===== config.mk =====
export PLATFORM = asap7
export DESIGN_NAME = operation_sched
export DESIGN_NICKNAME = d
export VERILOG_FILES = /design/src/rtl/operation_sched.sv
export SDC_FILE = /design/constraint.sdc
export NUM_CORES = 1
export LEC_CHECK = 0
export BUFFER_PORTS_ARGS = -buffer_cell BUFx4_ASAP7_75t_R
export CORE_MARGIN = 1
export CORE_UTILIZATION = 35
export CORNER = TC
export CTS_CLUSTER_SIZE = 20
export DETAILED_ROUTE_END_ITERATION = 10
export PLACE_DENSITY = 0.62
export SYNTH_ARGS = -nofsm -noshare
export SYNTH_HDL_FRONTEND = slang
export SYNTH_SLANG_ARGS = --single-unit

===== constraint.sdc =====
# times in ps, capacitances in fF
create_clock -name CLK -period 355 [get_ports CLK]
set_clock_uncertainty 20 [all_clocks]
set_input_delay 53.25 -clock CLK [delete_from_list [all_inputs] [get_ports CLK]]
set_output_delay 53.25 -clock CLK [all_outputs]
set_load 1 [all_outputs]

===== src/rtl/operation_sched.sv =====
// Round-robin scheduler sharing one ST/RD/RES operation unit among NREQ requesters.
// Optional watchdog enabled by defining OPSCHED_TIMEOUT_EN.
module operation_sched #(
  parameter int BW   = 16,
  parameter int NREQ = 4,
  parameter int IDW  = 2,
  parameter int TMO  = 255
) (
  input  logic                 CLK,
  input  logic                 RST,
  input  logic [NREQ-1:0]      REQ,
  input  logic [NREQ*BW-1:0]   REQ_IN0,
  input  logic [NREQ*BW-1:0]   REQ_IN1,
  output logic [NREQ-1:0]      ACK,
  output logic [BW-1:0]        RES_OUT,
  output logic [IDW-1:0]       GNT_ID,
  output logic                 BUSY,
  output logic                 ERR,
  output logic                 OP_ST,
  output logic [BW-1:0]        OP_IN0,
  output logic [BW-1:0]        OP_IN1,
  input  logic                 OP_RD,
  input  logic [BW-1:0]        OP_RES
);

  if (NREQ < 2 || NREQ > 8) begin : g_bad_nreq
    $error("operation_sched: NREQ must be in 2..8");
  end
  if ((1 << IDW) < NREQ) begin : g_bad_idw
    $error("operation_sched: IDW too narrow for NREQ");
  end
  if (TMO < 1 || TMO > 255) begin : g_bad_tmo
    $error("operation_sched: TMO must be in 1..255");
  end

  typedef enum logic [1:0] {
    IDLE      = 2'd0,
    WAIT_LOW  = 2'd1,
    WAIT_HIGH = 2'd2
  } state_t;

  state_t          state_q, state_d;
  logic [IDW-1:0]  ptr_q, ptr_d;
  logic [NREQ-1:0] ack_q, ack_d;
  logic [BW-1:0]   res_q, res_d;
  logic [IDW-1:0]  gnt_q, gnt_d;
  logic            busy_q, busy_d;
  logic            st_q, st_d;
  logic [BW-1:0]   in0_q, in0_d;
  logic [BW-1:0]   in1_q, in1_d;

  logic [2*NREQ-1:0] req_dbl;
  logic [NREQ-1:0]   req_rot;
  logic [IDW:0]      win_sum;
  logic [IDW-1:0]    win_id;
  logic              found;
  logic [BW-1:0]     sel0, sel1;
  logic [NREQ-1:0]   gnt_onehot;
  logic [IDW-1:0]    ptr_next;
  logic              expire;

  // Rotate requests so bit 0 is the pointer position; first set bit wins.
  always_comb begin
    req_dbl = {REQ, REQ} >> ptr_q;
    req_rot = req_dbl[NREQ-1:0];
    found   = 1'b0;
    win_sum = '0;
    for (int unsigned k = 0; k < NREQ; k++) begin
      if (!found && req_rot[k]) begin
        found   = 1'b1;
        win_sum = {1'b0, ptr_q} + (IDW+1)'(k);
      end
    end
    if (win_sum >= (IDW+1)'(NREQ)) begin
      win_sum = win_sum - (IDW+1)'(NREQ);
    end
    win_id = win_sum[IDW-1:0];
  end

  always_comb begin
    sel0       = '0;
    sel1       = '0;
    gnt_onehot = '0;
    for (int unsigned i = 0; i < NREQ; i++) begin
      if (win_id == IDW'(i)) begin
        sel0 = REQ_IN0[i*BW +: BW];
        sel1 = REQ_IN1[i*BW +: BW];
      end
      gnt_onehot[i] = (gnt_q == IDW'(i));
    end
    ptr_next = (gnt_q == IDW'(NREQ-1)) ? '0 : gnt_q + IDW'(1);
  end

`ifdef OPSCHED_TIMEOUT_EN
  localparam logic [7:0] TMO_LAST = 8'(TMO - 1);

  logic [7:0] cnt_q, cnt_d;
  logic       err_q, err_d;

  assign expire = (state_q != IDLE) && (cnt_q == TMO_LAST);

  always_comb begin
    cnt_d = (state_q == IDLE) ? '0 : cnt_q + 8'd1;
    err_d = expire && !((state_q == WAIT_HIGH) && OP_RD);
  end

  always_ff @(posedge CLK or negedge RST) begin
    if (!RST) begin
      cnt_q <= '0;
      err_q <= 1'b0;
    end else begin
      cnt_q <= cnt_d;
      err_q <= err_d;
    end
  end

  assign ERR = err_q;
`else
  assign expire = 1'b0;
  assign ERR    = 1'b0;
`endif

  always_comb begin
    state_d = state_q;
    ptr_d   = ptr_q;
    ack_d   = '0;
    res_d   = res_q;
    gnt_d   = gnt_q;
    busy_d  = busy_q;
    st_d    = st_q;
    in0_d   = in0_q;
    in1_d   = in1_q;
    case (state_q)
      IDLE: begin
        if (found && OP_RD) begin
          in0_d   = sel0;
          in1_d   = sel1;
          gnt_d   = win_id;
          st_d    = 1'b1;
          busy_d  = 1'b1;
          state_d = WAIT_LOW;
        end
      end
      WAIT_LOW: begin
        // RD still high here only means the unit has not started yet.
        if (expire) begin
          st_d    = 1'b0;
          res_d   = '0;
          ack_d   = gnt_onehot;
          busy_d  = 1'b0;
          ptr_d   = ptr_next;
          state_d = IDLE;
        end else if (!OP_RD) begin
          st_d    = 1'b0;
          state_d = WAIT_HIGH;
        end
      end
      WAIT_HIGH: begin
        if (OP_RD) begin
          res_d   = OP_RES;
          ack_d   = gnt_onehot;
          busy_d  = 1'b0;
          ptr_d   = ptr_next;
          state_d = IDLE;
        end else if (expire) begin
          st_d    = 1'b0;
          res_d   = '0;
          ack_d   = gnt_onehot;
          busy_d  = 1'b0;
          ptr_d   = ptr_next;
          state_d = IDLE;
        end
      end
      default: state_d = IDLE;
    endcase
  end

  always_ff @(posedge CLK or negedge RST) begin
    if (!RST) begin
      state_q <= IDLE;
      ptr_q   <= '0;
      ack_q   <= '0;
      res_q   <= '0;
      gnt_q   <= '0;
      busy_q  <= 1'b0;
      st_q    <= 1'b0;
      in0_q   <= '0;
      in1_q   <= '0;
    end else begin
      state_q <= state_d;
      ptr_q   <= ptr_d;
      ack_q   <= ack_d;
      res_q   <= res_d;
      gnt_q   <= gnt_d;
      busy_q  <= busy_d;
      st_q    <= st_d;
      in0_q   <= in0_d;
      in1_q   <= in1_d;
    end
  end

  assign ACK     = ack_q;
  assign RES_OUT = res_q;
  assign GNT_ID  = gnt_q;
  assign BUSY    = busy_q;
  assign OP_ST   = st_q;
  assign OP_IN0  = in0_q;
  assign OP_IN1  = in1_q;

endmodule


Word level (Yosys, flattened, before mapping)
Cells that the tools add are included.
- register bits after elaboration: 60
- input port bits: 151
- output and inout bits: 57
- word-level logic and storage cells: 75
- add/sub/neg operators: 5
- order comparisons: 1
- eq/ne operators: 11
- shift operators: 1
- multiplexer cells: 31
- reductions and logical operators: 17
- operators by type and width (kind ; count):
    $mux 16 ; 9
    $mux 2 ; 7
    $eq 2x2->1 const B ; 5
    $mux 3 ; 3
    $reduce_and 3->1 ; 3
    $mux 4 ; 2
    $shr 8x2->4 ; 1
    $mux 1 ; 7
    $add 2x2->3 const B ; 2
    $eq 2x1->1 const B ; 3
    $logic_not 2->1 ; 3
    $ne 2x2->1 const B ; 3
    $pmux 2 s3 ; 1
    $logic_and 1x1->1 ; 4
    $pmux 1 s2 ; 2
    $reduce_and 2->1 ; 2
    $reduce_bool 2->1 ; 2
    $add 2x1->3 const B ; 1
    $ge 3x3->1 const B ; 1
    $logic_not 1->1 ; 3
    $add 2x1->2 const B ; 1
    $sub 2x1->2 const B ; 1

Longest topological paths before layout
Gate-level depths: netlist (run 1).
- depth in word-level cells: 18
- depth in mapped cells: 7
- mapped depth without buffers: 5

Least setup slack after synthesis (run 1)
No wires, ideal clock.
- kind: register to register
- from: reg ptr_q[0]
- to: reg in0_q[0], in the netlist OP_IN0[0]
- data arrival time: 255.9 ps
- required time: 316.0 ps
- setup slack: 60.1 ps
- cell stages (with the launch flop): 7
- path buffers: 1
- clock period less this slack: 294.9 ps
- cell sequence: DFFASRHQNx1 AND2x2 OAI21x1 OA21x2 BUFx3 AND3x1 OA31x2
- word-level cells in the longest chain between the ends: 18
- RTL lines (element ; RTL line ; source):
    start: declaration ; 43 ; logic [IDW-1:0] ptr_q, ptr_d;
    start signal: assignment ; 191 ; ptr_q <= ptr_d;
    $shr 8x2->4 ; 64 ; req_dbl = {REQ, REQ} >> ptr_q;
    $mux 1 ; 69 ; if (!found && req_rot[k]) begin
    $logic_not 1->1 ; 69 ;
    $logic_and 1x1->1 ; 69 ;
    $mux 1 ; 69 ;
    $logic_not 1->1 ; 69 ;
    $logic_and 1x1->1 ; 69 ;
    $mux 1 ; 69 ;
    $logic_not 1->1 ; 69 ;
    $logic_and 1x1->1 ; 69 ;
    $mux 3 ; 69 ;
    $ge 3x3->1 / $sub 2x1->2 (equally long branches) ; 74, 75 ;
    $mux 2 ; 74 ; if (win_sum >= (IDW+1)'(NREQ)) begin
    $logic_not 2->1 ; 85 ; if (win_id == IDW'(i)) begin
    $mux 16 (4 in series) ; 85 ;
    end signal: assignment ; 197 ; in0_q <= in0_d;
    end: declaration ; 49 ; logic [BW-1:0] in0_q, in0_d;
Parallel ways exist; a longest one is shown, timed or not.
A chain may end at the register's enable or synchronous reset.

Worst setup path in the final report (run 1)
- from: reg ptr_q[1]
- to: reg in0_q[7], in the netlist OP_IN0[7]
The elaborated chain is that of the path after synthesis.

==> results of run 1 <==
## cells in the mapped netlist
cell,count
AND3x1_ASAP7_75t_R,70
INVx1_ASAP7_75t_R,62
DFFASRHQNx1_ASAP7_75t_R,60
NAND2x1_ASAP7_75t_R,34
AO221x1_ASAP7_75t_R,33
OA31x2_ASAP7_75t_R,32
AO21x1_ASAP7_75t_R,27
NOR2x1_ASAP7_75t_R,22
BUFx3_ASAP7_75t_R,14
BUFx2_ASAP7_75t_R,11
OA211x2_ASAP7_75t_R,10
OA21x2_ASAP7_75t_R,8
BUFx6f_ASAP7_75t_R,7
AND2x2_ASAP7_75t_R,6
OAI21x1_ASAP7_75t_R,4
INVx2_ASAP7_75t_R,2
XNOR2x2_ASAP7_75t_R,2
AO22x1_ASAP7_75t_R,1
AO33x2_ASAP7_75t_R,1
AOI221x1_ASAP7_75t_R,1
BUFx12f_ASAP7_75t_R,1
BUFx4f_ASAP7_75t_R,1
NAND3x2_ASAP7_75t_R,1
OR4x1_ASAP7_75t_R,1
TIEHIx1_ASAP7_75t_R,1
TIELOx1_ASAP7_75t_R,1
## registers in the layout, indices dropped and copies added, names as in the netlist
| name | count |
|---|---|
| OP_ST | 1 |
| OP_IN1 | 16 |
| OP_IN0 | 16 |
| ACK | 4 |
| GNT_ID | 2 |
| BUSY | 1 |
| state_q | 2 |
| RES_OUT | 16 |
| ptr_q | 2 |
## power breakdown
group | switching [mW] | internal, mW | leakage, nW | total (mW)
registers | 0.0750 | 0.332 | 10.7 | 0.407
logic | 0.281 | 0.396 | 50.1 | 0.677
clock network | 0.0760 | 0.0948 | 2.46 | 0.171
## layout make-up
type	instances	share of cell area
Sequential cell	60	0.264
Tie cell	61	0.0309
Clock buffer	14	0.0206
Timing Repair Buffer	240	0.278
Tap cell	94	0.0318
Clock inverter	2	0.00169
Multi-Input combinational cell	253	0.340
Inverter	64	0.0328
## stage by stage
step	power (mW)	worst slack, ps
floorplan	0.851	60.1
finish	1.25	35.4
detailed placement	1.09	43.1
global route	1.31	27.3
global placement	1.09	45.9
CTS	1.26	38.0
## critical path: stages, from the launching register on
cell	delay, ps
DFFASRHQNx1_ASAP7_75t_R	69
BUFx3_ASAP7_75t_R	35
OA211x2_ASAP7_75t_R	47
OAI21x1_ASAP7_75t_R	30
BUFx3_ASAP7_75t_R	37
AND3x1_ASAP7_75t_R	31
OA31x2_ASAP7_75t_R	29
## path summary, 6_finish.rpt
kind | endpoint | slack (ps) | cells past startpoint
setup / recovery | OP_IN0[7] | 35 | 6
hold / removal | RES_OUT[1] | 13 | 3
setup reg to reg | OP_IN0[7] | 35 | 6
hold reg to reg | BUSY | 37 | 1
max in group asynchronous | ptr_q[0] | 243 | 3
min in group asynchronous | OP_IN1[7] | 16 | 3
## kinds of logic after synthesis
kind of cell	count (synthesis)
xor gates and xnor gates	2
AOI/OAI and AO/OA	117
and+or+nand+nor	134
DFF	60
other	2
buffers and inverters	98
## routing by layer
metal	routed length, um	global-route usage	vias up
M1	-	-	1936
M2	603	0.199	2731
M3	736	0.165	379
M4	168	0.0351	164
M5	191	0.0672	0
M6	0	0	0
M7	0	0	-
## what timing repair did
item	CTS	global route
hold buffers	19	1
gates resized for setup	0	0
hold endpoints to repair	30	1
==> Flow_metrics.wiki, run 1 <==
{| class="wikitable"
! Metric !! Value
|-
| Die area || approximately 220 sq um
|-
| Hold Crit Class || in -> reg
|-
| Post-DP HPWL || 1320 um
|-
| Crit Reg-Reg Startpoint || ptr_q[1]
|-
| XOR/XNOR share of the synthesized area || 0.00549
|-
| IO Pins || around 210
|-
| Maximum count of clock buffers along a single path || 2
|-
| Sequential-to-total area share from yosys stat || 0.389
|-
| TritonCTS clock tree || done
|-
| Placed Area || 82.9 sq um
|-
| Cells after Synth || between 400 and 500
|-
| Drt wl/cell || roughly 2.2 um
|-
| Static leakage || between 60 and 70 nW
|-
| Final TNS setup || 0 ps
|-
| Number of clock buffers inserted by TritonCTS || 9
|-
| Unrepaired setup endpoints after global routing || false
|-
| Height of the die || roughly 15 um
|-
| Weighted congestion at the end of routability-driven global placement || slightly below 0.6
|-
| Insertion delay to the later sink of the worst-skew pair || 63 ps
|-
| Adder-Cell Fraction of Synth Area || 0
|-
| Layout Area Growth over Synthesis || 47.6%
|-
| Pre-Repair DR Iteration Count || 4
|-
| Data arrival, critical path || about 340 ps
|-
| Sink Count || 60
|-
| Post-Route WL || approximately 1700 um
|-
| Share of the synthesized area in compound gates (AO/OA/AOI/OAI) || 0.293
|-
| Startpoint-to-endpoint class of the critical path || reg -> reg
|-
| Ratio of final minimum period to clock period || 0.900
|-
| Fillcell total || between 800 and 900
|-
| Finished Layout Cells || roughly 800
|-
| Netlist Area Pre-Place || between 50 and 60 sq um
|-
| Outcome || finished clean
|-
| Placement row count || between 40 and 50
|-
| Maximum number of pins on one net before global-route repair || 61
|-
| Average instance area after synthesis || roughly 0.14 sq um
|-
| Area of the core || around 160 sq um
|-
| Cell types occupying the most area after synthesis || DFFASRHQNx1_ASAP7_75t_R 39%, OA31x2_ASAP7_75t_R 12%, AND3x1_ASAP7_75t_R 10%
|-
| Clock root buffer || BUFx4_ASAP7_75t_R
|-
| Kind of start point of the critical path || register
|-
| Placed insts || about 750
|-
| Final layout net count || 840
|-
| Via count of the first global-routing pass || about 5.1k
|-
| Share of layout cells above drive strength 1 || 0.458
|-
| Post-DRT Antenna Nets || 0
|-
| Highest ir drop seen on vdd || around 0.0030 V
|-
| Maximum clock rate || 3.13 GHz
|-
| Number of remaining DRC errors || 0
|-
| Register area || approximately 23 sq um
|-
| Leading cell type in the layout, fill and taps excluded || BUFx4_ASAP7_75t_R
|-
| Input/output buffers || between 200 and 250
|-
| Origin of the worst min-delay path || OP_RES[1]
|-
| Total via count in the routed design || about 5.2k
|-
| Overall die width || roughly 15 um
|-
| Hold_ws || around 13 ps
|-
| GRT Residual Overflow || 0
|-
| Critical path required time || 380 ps
|-
| Worst-path fanout max || 14
|-
| Yosys warns || 1
|-
| Critical path launch point || ptr_q[1]
|-
| Remaining max-slew budget at the tightest pin || 0.461
|-
| Max-slew violations || 0
|-
| Area of combinational cells with multiple inputs || 29.4 sq um
|-
| Cell type with the largest total area after synthesis || DFFASRHQNx1_ASAP7_75t_R
|-
| Worst slew pin tran || ~170 ps
|-
| Post-CTS setup-driven buffer insertion count || 0
|-
| Proportion of netlist area held by the largest area contributor || 0.389
|-
| Detail-routed via count per cell || roughly 6.6
|-
| CTS H-Tree Depth || 3
|-
| Clock transition at the register clock pins on the worst setup and hold paths after CTS || 22 ps
|-
| Number of antenna cells inserted || 0
|-
| Combinational family with the most area after synthesis || compound AO/OA/AOI/OAI gates
|-
| Hold violation total from the final report || 0
|-
| Kind of end point of the critical path || register
|-
| Wire length of the first global-routing pass || 2620 um
|-
| Cell area power density || 14500 mW/mm^2
|-
| Final standard cell area without fillers || around 86 sq um
|-
| Number of distinct library cells after synthesis || 26
|-
| Total of endpoints with negative setup slack in the final report || 0
|-
| Final critical path time including I/O delays and setup || 320 ps
|-
| Utilization after layout || 0.529
|-
| Global router's overall resource usage || 0.0936
|-
| Number of violations of the max-capacitance limit || 0
|-
| Fraction of the mapped netlist area in simple logic gates || 0.204
|-
| Drt initial violations || 187
|-
| Register bit count reported by yosys || 60
|-
| Top library cells by usage in the layout, fill and taps aside || 215 x BUFx4_ASAP7_75t_R, 70 x AND3x1_ASAP7_75t_R, 62 x INVx1_ASAP7_75t_R
|-
| Initial Util || 0.358
|}
Note: power is estimated with default switching activity, not from simulation.
==> run 2: changes to the inputs <==
- ABC_AREA: not set -> 1
- clock period: 355 -> 290 ps (I/O delays scaled with it)
==> Flow_metrics.wiki, run 2 <==
{| class="wikitable"
! Metric !! Value
|-
| Share of layout cells above drive strength 1 || 0.393 (-0.0652)
|-
| Cells after Synth || 625 (+51%)
|-
| Post-DP HPWL || 1440 um (+9.2%)
|-
| Clock transition at the register clock pins on the worst setup and hold paths after CTS || 22 ps (about the same)
|-
| Sequential-to-total area share from yosys stat || 0.311 (-0.0779)
|-
| Register bit count reported by yosys || 60 (unchanged)
|-
| Wire length of the first global-routing pass || 2960 um (+13%)
|-
| Weighted congestion at the end of routability-driven global placement || 0.543 (-7.8%)
|-
| Top library cells by usage in the layout, fill and taps aside || 217 x BUFx4_ASAP7_75t_R, 197 x INVx1_ASAP7_75t_R, 83 x NOR2x1_ASAP7_75t_R
|-
| IO Pins || 208 (unchanged)
|-
| Largest stage delay on the critical path || 72 ps (+2 ps)
|-
| Insertion delay to the later sink of the worst-skew pair || 62 ps (about the same)
|-
| Share of flip-flops with an asynchronous set or reset || 1.00 (unchanged)
|-
| Average instance area after synthesis || 0.117 sq um (-17%)
|-
| Ratio of final minimum period to clock period || 1.33 (+0.432)
|-
| Number of clock buffers inserted by TritonCTS || 9 (unchanged)
|-
| Yosys warns || 1 (unchanged)
|-
| GRT Residual Overflow || 0 (unchanged)
|-
| Netlist Area Pre-Place || 73.1 sq um (+25%)
|-
| Via count of the first global-routing pass || 5681 (+12%)
|-
| Number of violations of the max-capacitance limit || 0 (unchanged)
|-
| Total of endpoints with negative setup slack in the final report || 37 (+37)
|-
| Unrepaired setup endpoints after global routing || true
|-
| DRT M2 WL || 794 um (+32%)
|-
| Total via count in the routed design || 6035 (+16%)
|-
| Startpoint-to-endpoint class of the critical path || reg -> reg
|-
| Input/output buffers || 206 (unchanged)
|-
| Final layout net count || 1118 (+33%)
|-
| Cell types occupying the most area after synthesis || DFFASRHQNx1_ASAP7_75t_R 31%, NOR3x1_ASAP7_75t_R 16%, INVx1_ASAP7_75t_R 12%
|-
| Number of distinct library cells after synthesis || 25 (-3.8%)
|-
| Utilization after layout || 0.538 (+0.00916)
|-
| Maximum clock rate || 2.59 GHz (-17%)
|-
| Global router's overall resource usage || 0.0884 (-0.00519)
|-
| Critical Path, Cell by Cell || BUFx6f, NAND2x2, NAND2x1, NOR2x1, NAND2x1, NOR2x1, OAI21x1, OAI21x1, BUFx6f, BUFx12f, NOR2x1, NOR3x1, AOI21x1
|-
| Commonest cells post-synth || 197 x INVx1_ASAP7_75t_R, 93 x NOR2x1_ASAP7_75t_R, 74 x NOR3x1_ASAP7_75t_R
|-
| Pre-Repair DR Iteration Count || 3 (-1)
|-
| Most frequent cell on the critical path || NOR2x1_ASAP7_75t_R
|-
| Final setup margin || -96.4 ps (-132 ps)
|-
| Remaining max-slew budget at the tightest pin || 0.527 (+0.0660)
|-
| Area of the core || 206 sq um (+27%)
|-
| Cell type with the largest total area after synthesis || DFFASRHQNx1_ASAP7_75t_R
|-
| Height of the die || 16.4 um (+10%)
|-
| Drt wl/cell || 1.83 um (-15%)
|-
| Detail-routed via count per cell || 5.60 (-15%)
|-
| TritonCTS clock tree || done
|-
| Highest ir drop seen on vdd || 0.0105 V (+250%)
|-
| Overall die width || 16.4 um (+10%)
|-
| Kind of end point of the critical path || register
|-
| Routed M4 length || 261 um (+55%)
|-
| Maximum count of clock buffers along a single path || 2 (unchanged)
|-
| CTS H-Tree Depth || 3 (unchanged)
|-
| Proportion of netlist area held by the largest area contributor || 0.311 (-0.0779)
|-
| Worst slew pin tran || 151 ps (-21.1 ps)
|-
| Placed insts || 1006 (+34%)
|-
| Hold violation total from the final report || 0 (unchanged)
|-
| Failing checks || setup timing
|-
| Top Metal Used || M5
|-
| Post-Route WL || 1980 um (+16%)
|-
| Layout Area Growth over Synthesis || 51.9%
|-
| Static leakage || 84.4 nW (+33%)
|-
| Outcome || finished with violations
|-
| Leading cell type in the layout, fill and taps excluded || BUFx4_ASAP7_75t_R
|-
| Clock root buffer || BUFx4_ASAP7_75t_R
|-
| Drt initial violations || 48 (-74%)
|-
| Most instantiated library cell after synthesis || INVx1_ASAP7_75t_R
|-
| Final critical path time including I/O delays and setup || 386 ps (+66.9 ps)
|-
| Worst-path fanout max || 7 (-7)
|-
| Initial Util || 0.354 (-0.00421)
|-
| Number of antenna cells inserted || 0 (unchanged)
|-
| Die area || 271 sq um (+22%)
|-
| Reg-to-reg setup timing slack || -96 ps (-132 ps)
|-
| Critical path required time || 314 ps (-66 ps)
|-
| Critical path's slowest cell || DFFASRHQNx1_ASAP7_75t_R
|-
| Number of remaining DRC errors || 0 (unchanged)
|-
| Routed length on M3 || 840 um (+14%)
|-
| Post-DRT Antenna Nets || 0 (unchanged)
|-
| Kind of start point of the critical path || register
|-
| Data arrival, critical path || 410 ps (+65 ps)
|-
| Final TNS setup || -3094 ps (-3094 ps)
|-
| Max-slew violations || 0 (unchanged)
|-
| Cell area power density || 26400 mW/mm^2 (+82%)
|-
| Placement row count || 53 (+13%)
|-
| Sink Count || 60 (unchanged)
|-
| Fillcell total || 1134 (+33%)
|-
| Hold Crit Class || in -> async
|-
| Finished Layout Cells || 1078 (+37%)
|-
| Prevailing post-synth register cell || DFFASRHQNx1_ASAP7_75t_R
|-
| Maximum number of pins on one net before global-route repair || 61 (unchanged)
|}
[run 2: cell types whose count changed after synthesis, sizes merged, moves of 5 or more]
cell    change
OA21       +26
AO221      -32
INV       +137
NOR2       +71
AOI211     +25
OA211      -10
AO21        -5
NAND2      -10
NOR3       +74
OA31       -32
AOI21      +35
AND3       -64
[run 2: power breakdown]
group          internal (mW)  leakage, nW  switching (mW)
Sequential             0.418         10.7          0.0541
Combinational           1.04         71.3            1.22
Clock                  0.113         2.41          0.0934
Total                   1.57         84.4            1.37
[run 2: logic make-up after synthesis]
group,share of synthesized area
buffers and inverters,0.159
other,0.00120
flip-flops,0.311
XOR/XNOR,0.00219
AND/OR/NAND/NOR,0.322
AO/OA/AOI/OAI,0.204
[run 2: worst max-delay path, delay by kind of cell, from the launching register on]
kind                   cells  cell delay [ps]
flip-flops                 1               72
AND/OR/NAND/NOR            7              118
buffers and inverters      3               82
AO/OA/AOI/OAI              3               68
[run 2: path summary, 6_finish.rpt]
| path | from | endpoint | cells after the start |
|---|---|---|---|
| worst max-delay path | ptr_q[0] | OP_IN0[10] | 13 |
| worst min-delay path | RST | RES_OUT[9] | 2 |
| worst max register to register | ptr_q[0] | OP_IN0[10] | 13 |
| worst min register to register | OP_IN1[13] | OP_IN1[13] | 3 |
| max in group asynchronous | RST | ACK[0] | 2 |
| min in group CLK | REQ_IN0[29] | OP_IN0[13] | 4 |
[run 2: stage by stage]
step | worst slack, ps | cell area, sq um | hold WS, ps | power (mW)
final | -96.4 | 111 | 1.21 | 2.93
after detailed placement | -99.4 | 102 | 49.7 | 2.43
after CTS | -90.5 | 108 | 0.155 | 2.85
after global routing | -109 | 111 | 0.0154 | 3.06
after floorplan | -99.7 | 76.6 | 2.34 | 1.95
after global placement | -94.6 | 102 | 49.8 | 2.42
[run 2: area by class of cell]
type / instances / area, sq um / area share
multi-input cells: 330 / 39.8 / 0.359
repair buffers: 303 / 31.7 / 0.285
flip-flops and latches: 60 / 22.7 / 0.205
inverters: 201 / 8.98 / 0.0809
well taps: 106 / 3.09 / 0.0278
tie cells: 61 / 2.67 / 0.0240
clock buffers: 14 / 1.75 / 0.0158
clock inverters: 2 / 0.160 / 0.00144
repair inverters: 1 / 0.102 / 0.000919
[run 2: layer usage]
layer  vias up  track usage
M3         341        0.154
M2        3113        0.204
M7           -            0
M6           0            0
M1        2500            -
M4          81       0.0533
M5           0       0.0272
[run 2: repair_timing]
action | CTS | global route
hold buffers | 23 | 14
resized for setup | 32 | 20
endpoints found under the setup margin | 37 | 37
setup buffers | 4 | 5
endpoints found under the hold margin | 83 | 14
gates cloned | 6 | 4
pin swaps | 24 | 22
==> run 3: changes to the inputs <==
- CTS_BUF_LIST: not set -> BUFx4_ASAP7_75t_R BUFx8_ASAP7_75t_R
- RECOVER_POWER: not set -> 50
==> Flow_metrics.wiki, run 3 (synthesis results as in run 2) <==
{| class="wikitable"
! Metric !! Value
|-
| Outcome || finished with violations
|-
| Failing checks || setup timing
|-
| Static leakage || 83.1 nW (-1.6%)
|-
| R2R cell count || 12 (-1)
|-
| Leading cell type in the layout, fill and taps excluded || BUFx4_ASAP7_75t_R
|-
| Register area || 22.7 sq um (unchanged)
|-
| Hold Crit Class || in -> reg
|-
| Placement row count || 53 (unchanged)
|-
| Final standard cell area without fillers || 110 sq um (-0.55%)
|-
| Critical path depth in cells || 12 (-1)
|-
| Post-DP HPWL || 1440 um (unchanged)
|-
| Sink Count || 60 (unchanged)
|-
| Routed length on M3 || 831 um (-1.1%)
|-
| Most frequent cell on the critical path || NOR3x1_ASAP7_75t_R
|-
| Final setup margin || -96.1 ps (+0.273 ps)
|-
| Number of remaining DRC errors || 0 (unchanged)
|-
| Input/output buffers || 206 (unchanged)
|-
| Reg-to-reg setup timing slack || -96 ps (about the same)
|-
| Worst Path Buf+Inv || 3 (unchanged)
|-
| Number of antenna cells inserted || 0 (unchanged)
|-
| Initial Util || 0.354 (unchanged)
|-
| Maximum number of pins on one net before global-route repair || 61 (unchanged)
|-
| Data arrival, critical path || 410 ps (about the same)
|-
| Kind of end point of the critical path || register
|-
| GRT Residual Overflow || 0 (unchanged)
|-
| Number of violations of the max-capacitance limit || 0 (unchanged)
|-
| IO Pins || 208 (unchanged)
|-
| Startpoint-to-endpoint class of the critical path || reg -> reg
|-
| Gate family responsible for the most delay along the worst path || simple AND/OR/NAND/NOR gates
|-
| Post-Place Setup Slack || -99.4 ps (unchanged)
|-
| Maximum clock rate || 2.59 GHz (about the same)
|-
| Max-slew violations || 0 (unchanged)
|-
| Total of endpoints with negative setup slack in the final report || 37 (unchanged)
|-
| Critical path's slowest cell || DFFASRHQNx1_ASAP7_75t_R
|-
| Ratio of final minimum period to clock period || 1.33 (about the same)
|-
| Final layout net count || 1113 (-0.45%)
|-
| Clock transition at the register clock pins on the worst setup and hold paths after CTS || 22 ps (about the same)
|-
| Weighted congestion at the end of routability-driven global placement || 0.543 (unchanged)
|-
| Wire length of the first global-routing pass || 2980 um (+0.54%)
|-
| CTS H-Tree Depth || 3 (unchanged)
|-
| Post-DRT Antenna Nets || 0 (unchanged)
|-
| Via count of the first global-routing pass || 5711 (+0.53%)
|-
| Hold violation total from the final report || 0 (unchanged)
|-
| Cell area power density || 25900 mW/mm^2 (-1.9%)
|-
| Clock root buffer || BUFx4_ASAP7_75t_R
|-
| Share of layout cells above drive strength 1 || 0.397 (+0.00410)
|-
| Fillcell total || 1142 (+0.71%)
|-
| Insertion delay to the later sink of the worst-skew pair || 62 ps (about the same)
|-
| Worst-path fanout max || 21 (+14)
|-
| Placed Area || 102 sq um (unchanged)
|-
| Layout Area Growth over Synthesis || 51.1%
|-
| Drt initial violations || 52 (+8.3%)
|-
| Final TNS setup || -3085 ps (+8.51 ps)
|-
| Die area || 271 sq um (unchanged)
|-
| Count of cells along the worst hold path || 4
|-
| Power, Total || 2.86 mW (-2.5%)
|-
| Area of combinational cells with multiple inputs || 40.3 sq um (+1.2%)
|-
| Highest ir drop seen on vdd || 0.0112 V (+6.6%)
|-
| Remaining max-slew budget at the tightest pin || 0.144 (-0.382)
|-
| Final critical path time including I/O delays and setup || 386 ps (-0.273 ps)
|-
| Critical Path, Cell by Cell || BUFx6f, NOR2x1, OAI21x1, NAND2x2, BUFx6f, NOR3x1, NOR2x1, NAND2x2, BUFx12f, NOR3x1, NOR3x1, AOI21x1
|-
| Worst slew pin tran || 274 ps (+122 ps)
|-
| TritonCTS clock tree || done
|-
| Unrepaired setup endpoints after global routing || true
|-
| Pre-Repair DR Iteration Count || 3 (unchanged)
|-
| Global router's overall resource usage || 0.0889 (+0.000468)
|-
| Area of the core || 206 sq um (unchanged)
|-
| Critical path required time || 314 ps (about the same)
|-
| Post-Route WL || 1970 um (-0.40%)
|-
| Utilization after layout || 0.535 (-0.00297)
|-
| Routed M4 length || 264 um (+1.1%)
|-
| Largest stage delay on the critical path || 74 ps (+2 ps)
|-
| Overall die width || 16.4 um (unchanged)
|-
| Drt wl/cell || 1.83 um (about the same)
|-
| Total via count in the routed design || 6039 (+0.066%)
|-
| Maximum count of clock buffers along a single path || 2 (unchanged)
|-
| Number of clock buffers inserted by TritonCTS || 9 (unchanged)
|-
| Top library cells by usage in the layout, fill and taps aside || 218 x BUFx4_ASAP7_75t_R, 197 x INVx1_ASAP7_75t_R, 78 x NOR2x1_ASAP7_75t_R
|-
| Detail-routed via count per cell || 5.63 (+0.53%)
|-
| Kind of start point of the critical path || register
|-
| Height of the die || 16.4 um (unchanged)
|-
| DRT M2 WL || 792 um (-0.25%)
|}
## run 3: cell count changes in the layout (fill, tap and decap cells not counted), sizes merged
cell	previous run	this run
BUF	317	310
INV	204	206
## run 3: layout make-up
| cell class | count | area share |
|---|---|---|
| multi-input cells | 330 | 0.365 |
| repair buffers | 298 | 0.280 |
| flip-flops and latches | 60 | 0.206 |
| inverters | 201 | 0.0812 |
| well taps | 106 | 0.0280 |
| tie cells | 61 | 0.0242 |
| clock buffers | 12 | 0.0124 |
| clock inverters | 4 | 0.00251 |
| repair inverters | 1 | 0.000924 |
## run 3: path summary, 6_finish.rpt
path / start / end
worst max-delay path: ptr_q[0] / OP_IN1[8]
worst min-delay path: REQ_IN0[16] / OP_IN0[0]
worst max register to register: ptr_q[0] / OP_IN1[8]
worst min register to register: OP_IN1[13] / OP_IN1[13]
max in group asynchronous: RST / ptr_q[0]
min in group asynchronous: RST / RES_OUT[9]
## run 3: layer usage
layer / GRT usage / part of all wire / vias to the layer above
M4: 0.0533 / 0.13 / 83
M3: 0.157 / 0.42 / 366
M2: 0.203 / 0.40 / 3101
M7: 0 / 0 / -
M1: - / - / 2489
M6: 0 / 0 / 0
M5: 0.0272 / 0.041 / 0
## run 3: stage by stage
stage	hold WS (ps)	instances
after floorplan	2.34	684
after global placement	49.8	1006
after detailed placement	49.7	1006
after CTS	0.0646	1055
after global routing	0.166	1073
final	3.36	1073
## run 3: worst min-delay path, stage by stage
cell,delay (ps)
BUFx4_ASAP7_75t_R,22
INVx1_ASAP7_75t_R,8
OA21x2_ASAP7_75t_R,20
AOI21x1_ASAP7_75t_R,9
## run 3: repair_timing
item,in CTS,in global routing
setup buffers,4,1
setup endpoints to repair,37,37
hold buffers,23,15
resized for setup,29,20
gates cloned,6,2
endpoints found under the hold margin,83,15
pin swaps,23,25
## run 3: where the power goes
group | switching (mW) | internal [mW] | total (mW)
sequential | 0.0541 | 0.418 | 0.472
combinational | 1.22 | 0.987 | 2.21
clock | 0.0938 | 0.0892 | 0.183
total | 1.37 | 1.49 | 2.86
